`src/rtl/switch_allocator.sv`:
```
// Per-output round-robin switch allocator with wormhole locking for a 5x5 crossbar.
// Latency: requests sampled at edge N produce grants/grant_ports after that edge (1 cycle).
// Backpressure: out_ready low withholds the grant; a locked output keeps its owner until the tail.
module switch_allocator #(
    parameter int IN_PORTS      = 5,
    parameter int OUT_PORTS     = 5,
    parameter int OUT_PORT_BITS = 3,
    parameter int IN_PORT_BITS  = 3
) (
    input  logic                              clk,
    input  logic                              reset,
    input  logic [IN_PORTS-1:0]               req_valid,
    input  logic [IN_PORTS*OUT_PORT_BITS-1:0] req_ports,
    input  logic [IN_PORTS-1:0]               req_tail,
    input  logic [OUT_PORTS-1:0]              out_ready,
    output logic [IN_PORTS-1:0]               grants,
    output logic [IN_PORTS*OUT_PORT_BITS-1:0] grant_ports,
    output logic [OUT_PORTS-1:0]              out_busy,
    output logic [IN_PORTS-1:0]               bad_req
);

    typedef enum logic {IDLE, LOCKED} state_t;

    state_t                  state_q  [OUT_PORTS];
    logic [IN_PORT_BITS-1:0] rr_ptr_q [OUT_PORTS];
    logic [IN_PORT_BITS-1:0] owner_q  [OUT_PORTS];

    logic [IN_PORTS-1:0]               cand [OUT_PORTS];
    logic [OUT_PORTS-1:0]              win_vld;
    logic [IN_PORT_BITS-1:0]           win_idx [OUT_PORTS];
    logic [IN_PORTS-1:0]               gnt_nxt;
    logic [IN_PORTS-1:0]               bad_nxt;
    logic [IN_PORTS*OUT_PORT_BITS-1:0] gp_nxt;

    always_comb begin
        for (int o = 0; o < OUT_PORTS; o++) begin
            for (int i = 0; i < IN_PORTS; i++) begin
                cand[o][i] = req_valid[i] &&
                    (req_ports[i*OUT_PORT_BITS +: OUT_PORT_BITS] == OUT_PORT_BITS'(o));
            end
        end
    end

    // Scan downward so the entry closest to rr_ptr is the last one written and wins.
    always_comb begin
        int                      idx;
        logic [IN_PORT_BITS-1:0] idx_b;
        idx   = 0;
        idx_b = '0;
        for (int o = 0; o < OUT_PORTS; o++) begin
            win_vld[o] = 1'b0;
            win_idx[o] = '0;
            if (out_ready[o]) begin
                if (state_q[o] == LOCKED) begin
                    if (cand[o][owner_q[o]]) begin
                        win_vld[o] = 1'b1;
                        win_idx[o] = owner_q[o];
                    end
                end else begin
                    for (int k = IN_PORTS - 1; k >= 0; k--) begin
                        idx   = (int'(rr_ptr_q[o]) + k) % IN_PORTS;
                        idx_b = IN_PORT_BITS'(idx);
                        if (cand[o][idx_b]) begin
                            win_vld[o] = 1'b1;
                            win_idx[o] = idx_b;
                        end
                    end
                end
            end
        end
    end

    always_comb begin
        for (int i = 0; i < IN_PORTS; i++) begin
            gnt_nxt[i] = 1'b0;
            for (int o = 0; o < OUT_PORTS; o++) begin
                if (win_vld[o] && (win_idx[o] == IN_PORT_BITS'(i))) begin
                    gnt_nxt[i] = 1'b1;
                end
            end
            gp_nxt[i*OUT_PORT_BITS +: OUT_PORT_BITS] =
                gnt_nxt[i] ? req_ports[i*OUT_PORT_BITS +: OUT_PORT_BITS] : '0;
            bad_nxt[i] = req_valid[i] &&
                (int'(req_ports[i*OUT_PORT_BITS +: OUT_PORT_BITS]) >= OUT_PORTS);
        end
    end

    always_comb begin
        for (int o = 0; o < OUT_PORTS; o++) begin
            out_busy[o] = (state_q[o] == LOCKED);
        end
    end

    always_ff @(posedge clk or negedge reset) begin
        if (!reset) begin
            grants      <= '0;
            grant_ports <= '0;
            bad_req     <= '0;
            for (int o = 0; o < OUT_PORTS; o++) begin
                state_q[o]  <= IDLE;
                rr_ptr_q[o] <= '0;
                owner_q[o]  <= '0;
            end
        end else begin
            grants      <= gnt_nxt;
            grant_ports <= gp_nxt;
            bad_req     <= bad_nxt;
            for (int o = 0; o < OUT_PORTS; o++) begin
                if (win_vld[o]) begin
                    // Pointer only moves when a packet completes, so it stays frozen while locked.
                    if (req_tail[win_idx[o]]) begin
                        state_q[o]  <= IDLE;
                        rr_ptr_q[o] <= (win_idx[o] == IN_PORT_BITS'(IN_PORTS - 1)) ?
                                       '0 : win_idx[o] + IN_PORT_BITS'(1);
                    end else begin
                        state_q[o] <= LOCKED;
                        owner_q[o] <= win_idx[o];
                    end
                end
            end
        end
    end

endmodule
```
`config.mk`:
```
export PLATFORM = asap7
export DESIGN_NAME = switch_allocator
export DESIGN_NICKNAME = d
export VERILOG_FILES = /design/src/rtl/switch_allocator.sv
export SDC_FILE = /design/constraint.sdc
export NUM_CORES = 1
export LEC_CHECK = 0
export ABC_AREA = 0
export BUFFER_PORTS_ARGS = -buffer_cell BUFx4_ASAP7_75t_R
export CORE_MARGIN = 1.2
export CORE_UTILIZATION = 55
export CORNER = BC
export DETAILED_ROUTE_END_ITERATION = 10
export GPL_TIMING_DRIVEN = 0
export PLACE_DENSITY = 0.84
export RECOVER_POWER = 100
export SETUP_SLACK_MARGIN = 2.0
export SYNTH_ARGS = -nofsm -noshare
export SYNTH_HDL_FRONTEND = slang
export SYNTH_SLANG_ARGS = --single-unit
```
`constraint.sdc`:
```
# times in ps, capacitances in fF
create_clock -name clk -period 455 [get_ports clk]
set_clock_uncertainty 5 [all_clocks]
set_input_delay 0 -clock clk [delete_from_list [all_inputs] [get_ports clk]]
set_output_delay 0 -clock clk [all_outputs]
set_load 5 [all_outputs]
```
==> results.sh, run 1 <==
export IMPL_rows=54
export IMPL_crit_path_end_kind="flip-flop"
export IMPL_ys_ff_latch=60
export IMPL_first_pass_iters=4
export IMPL_register_area_um2=22.7
export IMPL_ant_nets=0
export IMPL_vias_per_cell=8.26
export IMPL_setup_viol=0
export IMPL_synthDistinctLibCells=49
export IMPL_syn_inst=1034
export IMPL_cp_endpoint="rr_ptr_q[13]"
export IMPL_grt_pass1_vias=9479
export IMPL_status="complete, no violations"
export IMPL_power_density_mw_per_mm2=18200
export IMPL_drtIter0Drc=298
export IMPL_ios=62
export IMPL_cp_start_kind="flip-flop"
export IMPL_ir_worst_vdd_uv=5080
export IMPL_yosys_warnings=1
export IMPL_r2r_start="rr_ptr_q[12]"
export IMPL_grt_usage_pct=12.3
export IMPL_synth_main_ff_cell="DFFASRHQNx1"
export IMPL_finalWirelength_um=3070
export IMPL_critical_path_class="reg -> reg"
export IMPL_slowest_delay_ps=40
export IMPL_core_um2=214
export IMPL_die_area_um2=294
export IMPL_overflow=0
export IMPL_p_leak_nw=83.2
export IMPL_timing_rr_end="rr_ptr_q[13]"
export IMPL_reg2regPathDepth=15
export IMPL_worst_pin_slew_ps=213
export IMPL_drv_slew=0
export IMPL_routed_wire_length_per_instance_um=2.32
export IMPL_cts_hold_buf=57
export IMPL_ys_seq_area_share_pct=19.0
export IMPL_clk_latency_ps=47
export IMPL_cts_sinks=60
export IMPL_grt_max_degree=61
export IMPL_cap_violations=0
export IMPL_cts_tree="built"
export IMPL_multiInputGateArea_um2=86.8
export IMPL_post_route_cells_drive_above_1_share_pct=35.7
export IMPL_cpMostUsedCell="BUFx2"
export IMPL_cp_arrival_ps=432
export IMPL_worstPathMaxFanout=10
export IMPL_path_cells="BUFx2 > INVx1 > AO21x1 > AND2x2 > AO221x1 > OA211x2 > NOR3x1 > AO211x2 > AO21x1 > BUFx2 > NOR3x1 > OR4x1 > BUFx2 > OA211x2 > AOI21x1"
export IMPL_post_route_min_period_ps=403
export IMPL_clkTransAtPathRegs_ps=16
export IMPL_wl_m3_um=1490
export IMPL_critPathSlowestCell="DFFASRHQNx1"
export IMPL_max_freq_mhz=2480
export IMPL_initial_core_util_pct=55.9
export IMPL_rsz0062_at_grt="no"
export IMPL_cts_resized=0
export IMPL_netlist_area_um2=120
export IMPL_fin_util_pct=63.5
export IMPL_r2r_slack_ps=52
export IMPL_area_growth_pct=13.8
export IMPL_dp_hpwl_um=2390
export IMPL_h_tree_depth=3
export IMPL_cts_root_buffer="BUFx4"
export IMPL_drc=0
export IMPL_fin_crit_sh_pct=88.6
export IMPL_via_count=10924
export IMPL_io_buffer_count=50
export IMPL_slew_headroom_pct=33.3
export IMPL_final_nets=1243
export IMPL_fp_dieH_um=17.1
export IMPL_dr_wl_m4_um=445
export IMPL_grt_pass1_wl_um=4800
export IMPL_async_reset_ff_share_pct=100
export IMPL_hp_class="in -> reg"
export IMPL_wl_m2_um=1040
export IMPL_fillers=1172
export IMPL_cts_setup_buffers=0
export IMPL_clockBufferDepth=2
export IMPL_diodes=0
export IMPL_gp_congestion=0.612
export IMPL_hold_viol=0
export IMPL_fp_dieW_um=17.1
export IMPL_final_setup_tns_ps=0
export IMPL_cp_startpoint="rr_ptr_q[12]"
export IMPL_synth_avg_cell_area_um2=0.116
export IMPL_cts_buffers=9
export IMPL_cp_required_ps=484
## synth_stat cells, drive strengths merged (8+ instances only)
master	number	area, um^2
INV	106	4.69
AO21	94	8.24
NAND2	88	7.76
OR3	66	5.79
AND2	63	5.57
BUF	62	5.25
DFFASRHQN	60	22.7
AND3	52	4.55
NOR2	50	4.37
OA21	46	4.69
OA211	37	4.32
OR4	36	3.69
OR2	31	2.71
AND4	30	3.09
AOI21	28	3.27
OAI21	24	2.80
OA31	22	4.81
AND5	15	1.75
AO221	11	1.60
AO31	11	2.57
AOI211	11	1.92
XNOR2	11	1.76
AO22	10	1.31
AO32	10	1.17
NOR3	10	1.60
OR5	8	0.933
## where the power goes
part / internal, mW / switching (mW)
registers: 0.284 / 0.0692
clock network: 0.103 / 0.0765
logic: 0.884 / 1.06
total: 1.27 / 1.20
## critical path, delay by kind of cell, from the launching register on
kind                   cells  cell delay, ps
and+or+nand+nor            4              74
buffers and inverters      4             102
DFF                        1              40
AOI/OAI and AO/OA          7             165
## metal layers
metal / vias to the layer above / share of wire (%) / track usage (%)
M2: 5837 / 34 / 28.3
M1: 4061 / - / -
M5: 0 / 3.0 / 2.87
M7: - / 0 / 0
M6: 0 / 0 / 0
M4: 111 / 14 / 3.82
M3: 915 / 49 / 24.9
## placed cells by master (no fill, tap or decap), types with 28 or more instances in the layout
master and n:
OA21x2 46, NAND2x1 88, OR2x2 31, NOR2x1 50, BUFx4 60, TIEHIx1 60
OR3x1 65, AO21x1 94, OA211x2 37, BUFx2 113, AND3x1 52, AND2x2 62
DFFASRHQNx1 60, OR4x1 35, AOI21x1 28, INVx1 102, AND4x1 28
## worst min-delay path by stage
stage	from	endpoint	slack [ps]	cells after the start
final	out_ready[0]	rr_ptr_q[12]	2	5
after global routing	out_ready[0]	rr_ptr_q[12]	2	5
after CTS	out_ready[0]	rr_ptr_q[12]	2	5
after detailed placement	req_tail[4]	owner_q[5]	12	2
after global placement	req_tail[4]	owner_q[5]	12	2
after floorplan	reset	bad_req[0]	-22	0
## stage by stage
stage	hold WS, ps	cell area [um^2]	cells	power [mW]	worst slack [ps]
after floorplan	-21.9	122	1093	2.05	99.0
after global placement	11.6	130	1251	2.26	80.2
after detailed placement	11.7	130	1251	2.28	78.1
after CTS	1.52	137	1323	2.48	75.5
after global routing	2.22	136	1323	2.55	41.3
final	2.13	136	1323	2.47	51.9
## logic make-up after synthesis
| logic type | share of synthesized area, % |
|---|---|
| AOI/OAI and AO/OA | 34.0 |
| buffers and inverters | 8.31 |
| DFF | 19.0 |
| and+or+nand+nor | 35.9 |
| other | 0.0366 |
| adders and majority gates | 0.549 |
| xor gates and xnor gates | 2.15 |
## registers in the layout, summed over array words and instances, names as in the netlist
| register | flops |
|---|---|
| bad_req | 5 |
| grant_ports | 15 |
| grants | 5 |
| out_busy | 5 |
| owner_q | 15 |
| rr_ptr_q | 15 |
## area by class of cell
| class | instances | area share, % |
|---|---|---|
| buffer | 62 | 3.55 |
| clock buffer | 13 | 1.32 |
| clock inverter | 2 | 0.118 |
| inverter | 106 | 3.45 |
| multi-input combinational | 805 | 63.8 |
| sequential | 60 | 16.7 |
| tap | 108 | 2.31 |
| tie | 60 | 1.93 |
| timing repair buffer | 107 | 6.80 |
(Power assumes the default switching activity.)
==> run 2, diff against run 1 <==
CORE_UTILIZATION = 34   (was 55)
PLACE_DENSITY = 0.61   (was 0.84)
==> results.sh, run 2 (synthesis gave the netlist of run 1 again) <==
export IMPL_cp_required_ps=486
export IMPL_post_route_cells_drive_above_1_share_pct=35.8
export IMPL_final_nets=1245
export IMPL_fp_dieW_um=21.2
export IMPL_clockBufferDepth=2
export IMPL_grt_pass1_vias=9361
export IMPL_pwr_share_seq_pct=14.4
export IMPL_dp_slack_ps=75.6
export IMPL_clkPwrFrac_pct=6.4
export IMPL_io_buffer_count=50
export IMPL_dp_hpwl_um=2620
export IMPL_post_route_min_period_ps=405
export IMPL_cap_violations=0
export IMPL_combPwrFrac_pct=79.2
export IMPL_p_int_mw=1.26
export IMPL_setup_viol=0
export IMPL_overflow=0
export IMPL_clk_latency_ps=48
export IMPL_cp_start_kind="flip-flop"
export IMPL_rows=68
export IMPL_vias_per_cell=8.05
export IMPL_critical_path_class="reg -> reg"
export IMPL_p_leak_nw=82.9
export IMPL_rsz0062_at_grt="no"
export IMPL_drv_slew=0
export IMPL_finalWirelength_um=3390
export IMPL_ant_nets=0
export IMPL_ir_worst_vdd_uv=3690
export IMPL_grt_usage_pct=8.83
export IMPL_cp_arrival_ps=436
export IMPL_core_um2=343
export IMPL_p_switching_mw=1.21
export IMPL_hold_viol=0
export IMPL_first_pass_iters=4
export IMPL_slew_headroom_pct=30.4
export IMPL_hp_class="in -> reg"
export IMPL_cts_buffers=9
export IMPL_final_setup_tns_ps=0
export IMPL_fin_crit_sh_pct=89.0
export IMPL_routed_wire_length_per_instance_um=2.51
export IMPL_max_freq_mhz=2470
export IMPL_ios=62
export IMPL_cts_tree="built"
export IMPL_layout_common_cells="BUFx2, INVx1, AO21x1"
export IMPL_worst_pin_slew_ps=223
export IMPL_status="complete, no violations"
export IMPL_power_share_switching_pct=49.0
export IMPL_h_tree_depth=3
export IMPL_grt_pass1_wl_um=5130
export IMPL_area_growth_pct=14.3
export IMPL_crit_path_end_kind="flip-flop"
export IMPL_fp_dieH_um=21.2
export IMPL_top_regs="grant_ports x15, owner_q x15, rr_ptr_q x15"
export IMPL_grt_max_degree=61
export IMPL_drtIter0Drc=350
export IMPL_setup_slack_ps=50.0
export IMPL_diodes=0
export IMPL_worstPathMaxFanout=10
export IMPL_initial_core_util_pct=34.9
export IMPL_clkTransAtPathRegs_ps=17
export IMPL_power_density_mw_per_mm2=18000
export IMPL_via_count=10888
export IMPL_cts_root_buffer="BUFx4"
export IMPL_cts_sinks=60
export IMPL_layout_commonest_cell="BUFx2"
export IMPL_gp_congestion=0.609
export IMPL_drc=0
export IMPL_die_area_um2=448
## run 2: per-layer routing
| layer | part of all wire, % | vias up | wire, um | GRT usage (%) |
|---|---|---|---|---|
| M7 | 0 | - | 0 | 0 |
| M6 | 0.029 | 0 | 1 | 0 |
| M5 | 1.9 | 2 | 65 | 1.53 |
| M4 | 11 | 63 | 372 | 2.13 |
| M3 | 48 | 779 | 1610 | 17.3 |
| M2 | 39 | 5980 | 1340 | 21.9 |
| M1 | - | 4064 | - | - |
## run 2: worst paths after layout
check                        startpoint      endpoint  slack (ps)  depth (start not counted)
min in group asynchronous         reset   out_busy[4]          15                          3
max                        rr_ptr_q[12]  rr_ptr_q[13]          50                         15
max in group asynchronous         reset   out_busy[2]         383                          3
min reg2reg                  owner_q[2]    owner_q[2]          35                          1
min                        out_ready[0]  rr_ptr_q[12]           2                          5
max reg2reg                rr_ptr_q[12]  rr_ptr_q[13]          50                         15
## run 2: per-stage QoR
stage / utilization, % / hold WS (ps) / std cells / cell area (um^2) / power, mW
2_1_floorplan: - / -21.9 / 1093 / 122 / 2.05
3_3_place_gp: 38.3 / 12.6 / 1279 / 131 / 2.29
3_5_place_dp: 38.3 / 12.4 / 1279 / 131 / 2.29
4_1_cts: 40.0 / 0.617 / 1352 / 137 / 2.47
5_1_grt: 39.9 / 1.48 / 1352 / 137 / 2.55
6_report: 39.9 / 2.32 / 1352 / 137 / 2.46
## run 2: layout make-up
type                    count  area, um^2
repair buffers            109        9.40
inverters                 106        4.69
multi-input cells         805        86.8
tie cells                  60        2.62
clock inverters             1      0.0729
flip-flops and latches     60        22.7
well taps                 136        3.97
clock buffers              13        1.57
plain buffers              62        4.83
fillers                  1801         206
## run 2: power by group through the flow
| stage | clock network, mW | logic, mW | registers, mW |
|---|---|---|---|
| 4_1_cts | 0.160 | 1.96 | 0.353 |
| 6_report | 0.158 | 1.95 | 0.354 |
| 2_1_floorplan | 0 | 1.70 | 0.343 |
| 5_1_grt | 0.168 | 2.02 | 0.358 |
| 3_5_place_dp | 0 | 1.94 | 0.355 |
| 3_3_place_gp | 0 | 1.93 | 0.357 |
## run 2: critical path, stage by stage (launching register included)
cell         delay (ps)
DFFASRHQNx1          40
BUFx2                23
INVx1                29
AO21x1               26
AND2x2               16
AO221x1              25
OA211x2              31
NOR3x1               14
AO211x2              24
AO21x1               15
BUFx2                27
NOR3x1               18
OR4x1                26
BUFx2                22
OA211x2              33
AOI21x1              11
## run 2: repair_timing
item	4_1_cts	5_1_grt
hold buffers	59	0
setup buffers	0	0
endpoints found under the hold margin	103	0
resized for setup	0	0
==> run 3, diff against run 2 <==
ABC_AREA = 1   (was 0)
==> results.sh, run 3 <==
export IMPL_dr_wl_m4_um=239
export IMPL_grt_max_degree=61
export IMPL_layout_commonest_cell="INVx1"
export IMPL_diodes=0
export IMPL_layout_common_cells="INVx1, NAND2x1, OAI21x1"
export IMPL_worstPathMaxFanout=8
export IMPL_fp_dieW_um=21.8
export IMPL_status="complete, no violations"
export IMPL_cts_buffers=9
export IMPL_max_freq_mhz=2400
export IMPL_setup_viol=0
export IMPL_clockBufferDepth=2
export IMPL_finalNonFillerCells=1549
export IMPL_worst_pin_slew_ps=237
export IMPL_cts_tree="built"
export IMPL_wl_m3_um=1500
export IMPL_area_growth_pct=14.5
export IMPL_final_nets=1434
export IMPL_async_reset_ff_share_pct=100
export IMPL_path_cells="INVx1 > NOR2x2 > NAND2x1 > OAI21x1 > AND2x2 > NOR2x1 > OAI21x1 > NAND2x2 > INVx1 > OAI21x1 > AOI21x1 > OAI21x1 > NAND2x2 > NAND2x1 > OAI21x1 > OR3x1 > AND2x2 > BUFx2"
export IMPL_ys_ff_latch=60
export IMPL_first_pass_iters=4
export IMPL_cp_arrival_ps=455
export IMPL_initial_core_util_pct=34.5
export IMPL_cap_violations=0
export IMPL_synth_most_common_cell="INVx1"
export IMPL_clkTransAtPathRegs_ps=19
export IMPL_syn_inst=1210
export IMPL_rows=71
export IMPL_top_regs="grant_ports x15, owner_q x15, rr_ptr_q x15"
export IMPL_final_setup_tns_ps=0
export IMPL_critPathSlowestCell="DFFASRHQNx1"
export IMPL_cpMostUsedCell="OAI21x1"
export IMPL_drc=0
export IMPL_hold_viol=0
export IMPL_p_leak_nw=84.1
export IMPL_grt_pass1_wl_um=4800
export IMPL_crit_buf_inv=3
export IMPL_grt_usage_pct=7.78
export IMPL_via_count=10319
export IMPL_crit_path_end_kind="flip-flop"
export IMPL_slew_headroom_pct=25.8
export IMPL_hp_class="in -> reg"
export IMPL_cpLargestDelayFamily="simple AND/OR/NAND/NOR gates"
export IMPL_dp_cells=1465
export IMPL_post_route_cells_drive_above_1_share_pct=20.7
export IMPL_stdcell_area_um2=146
export IMPL_vias_per_cell=6.66
export IMPL_cts_sinks=60
export IMPL_yosys_top_cells_area="DFFASRHQNx1, OAI21x1, NAND2x1"
export IMPL_synth_avg_cell_area_um2=0.105
export IMPL_placed_cell_area_um2=140
export IMPL_cts_setup_buffers=0
export IMPL_cts_resized=0
export IMPL_ios=62
export IMPL_dp_hpwl_um=2540
export IMPL_core_um2=370
export IMPL_cts_root_buffer="BUFx4"
export IMPL_h_tree_depth=3
export IMPL_cp_required_ps=494
export IMPL_io_buffer_count=54
export IMPL_routed_wire_length_per_instance_um=1.95
export IMPL_ir_worst_vdd_uv=4720
export IMPL_ant_nets=0
export IMPL_die_area_um2=473
export IMPL_synth_main_ff_cell="DFFASRHQNx1"
export IMPL_post_route_min_period_ps=416
export IMPL_finalWirelength_um=3020
export IMPL_drv_slew=0
export IMPL_power_mw=3.41
export IMPL_clk_latency_ps=50
export IMPL_grt_pass1_vias=9426
export IMPL_ys_top_cells_by_count="INVx1, NAND2x1, OAI21x1"
export IMPL_power_density_mw_per_mm2=23400
export IMPL_yosys_warnings=1
export IMPL_synth_largest_area_cell="DFFASRHQNx1"
export IMPL_gp_congestion=0.572
export IMPL_fp_dieH_um=21.8
export IMPL_ys_seq_area_share_pct=17.9
export IMPL_synth_top_cell_area_share_pct=17.9
export IMPL_drtIter0Drc=158
export IMPL_fin_crit_sh_pct=91.4
export IMPL_wl_m2_um=1240
export IMPL_rsz0062_at_grt="no"
export IMPL_topRoutingLayerUsed="M5"
export IMPL_slowest_delay_ps=60
export IMPL_critical_path_class="reg -> reg"
export IMPL_cp_start_kind="flip-flop"
export IMPL_synthDistinctLibCells=38
export IMPL_netlist_area_um2=127
export IMPL_overflow=0
==> run 3: cell types whose count changed after synthesis, sizes merged, moves of 35 or more <==
cell / change
NAND2: +106
OA211: -35
NOR2: +102
OAI21: +127
AOI21: +90
BUF: -36
INV: +141
OR3: -62
==> run 3: final timing paths <==
| path | cells after the start | to | start | slack, ps |
|---|---|---|---|---|
| max reg2reg | 18 | grant_ports[7] | rr_ptr_q[4] | 39 |
| min reg2reg | 1 | owner_q[11] | owner_q[11] | 36 |
| max | 18 | grant_ports[7] | rr_ptr_q[4] | 39 |
| min in group asynchronous | 3 | rr_ptr_q[3] | reset | 4 |
| min | 5 | grant_ports[3] | out_ready[1] | 3 |
| max in group asynchronous | 3 | bad_req[4] | reset | 381 |
==> run 3: worst reg2reg max path: cells and delay by family, from the launching register on <==
kind,cells,stage delay [ps]
compound gates,6,97
buf+inv,3,71
flops,1,60
simple gates,9,180
==> run 3: kinds of logic (layout without fill, tap and decap cells) <==
group,Yosys count,count (layout),share of synthesized area (%)
AND/OR/NAND/NOR,494,494,37.5
AO/OA/AOI/OAI,367,367,32.1
buffers and inverters,273,411,10.6
flip-flops,60,60,17.9
XOR/XNOR,15,15,1.89
other,1,60,0.0343
==> run 3: metrics by stage <==
step	util (%)	hold slack [ps]	setup slack, ps
after floorplan	-	-21.9	116
after global placement	37.8	16.7	87.2
after detailed placement	37.8	16.9	85.8
after CTS	39.6	1.41	70.3
after global routing	39.5	2.06	27.3
final	39.5	3.24	39.2
==> run 3: layout make-up <==
class | count | area, um^2
fill | 1923 | 224
multi-input combinational | 876 | 90.9
tie | 60 | 2.62
buffer | 26 | 2.13
clock inverter | 6 | 0.569
sequential | 60 | 22.7
clock buffer | 10 | 1.15
timing repair buffer | 122 | 10.5
inverter | 247 | 11.1
tap | 142 | 4.14
==> run 3: what timing repair did <==
item | CTS | global route
endpoints found under the hold margin | 109 | 0
endpoints found under the setup margin | 0 | 0
hold buffers | 68 | 0
==> run 3: report_power, final <==
group / internal, mW / switching (mW) / total (mW)
logic: 1.02 / 1.90 / 2.92
registers: 0.280 / 0.0457 / 0.325
clock network: 0.0712 / 0.0906 / 0.162
total: 1.37 / 2.04 / 3.41
==> run 3: routing by layer <==
layer	track usage [%]	up-vias
M5	0.958	0
M2	18.9	5642
M4	1.92	46
M6	0	0
M1	-	4179
M3	15.8	452
M7	0	-
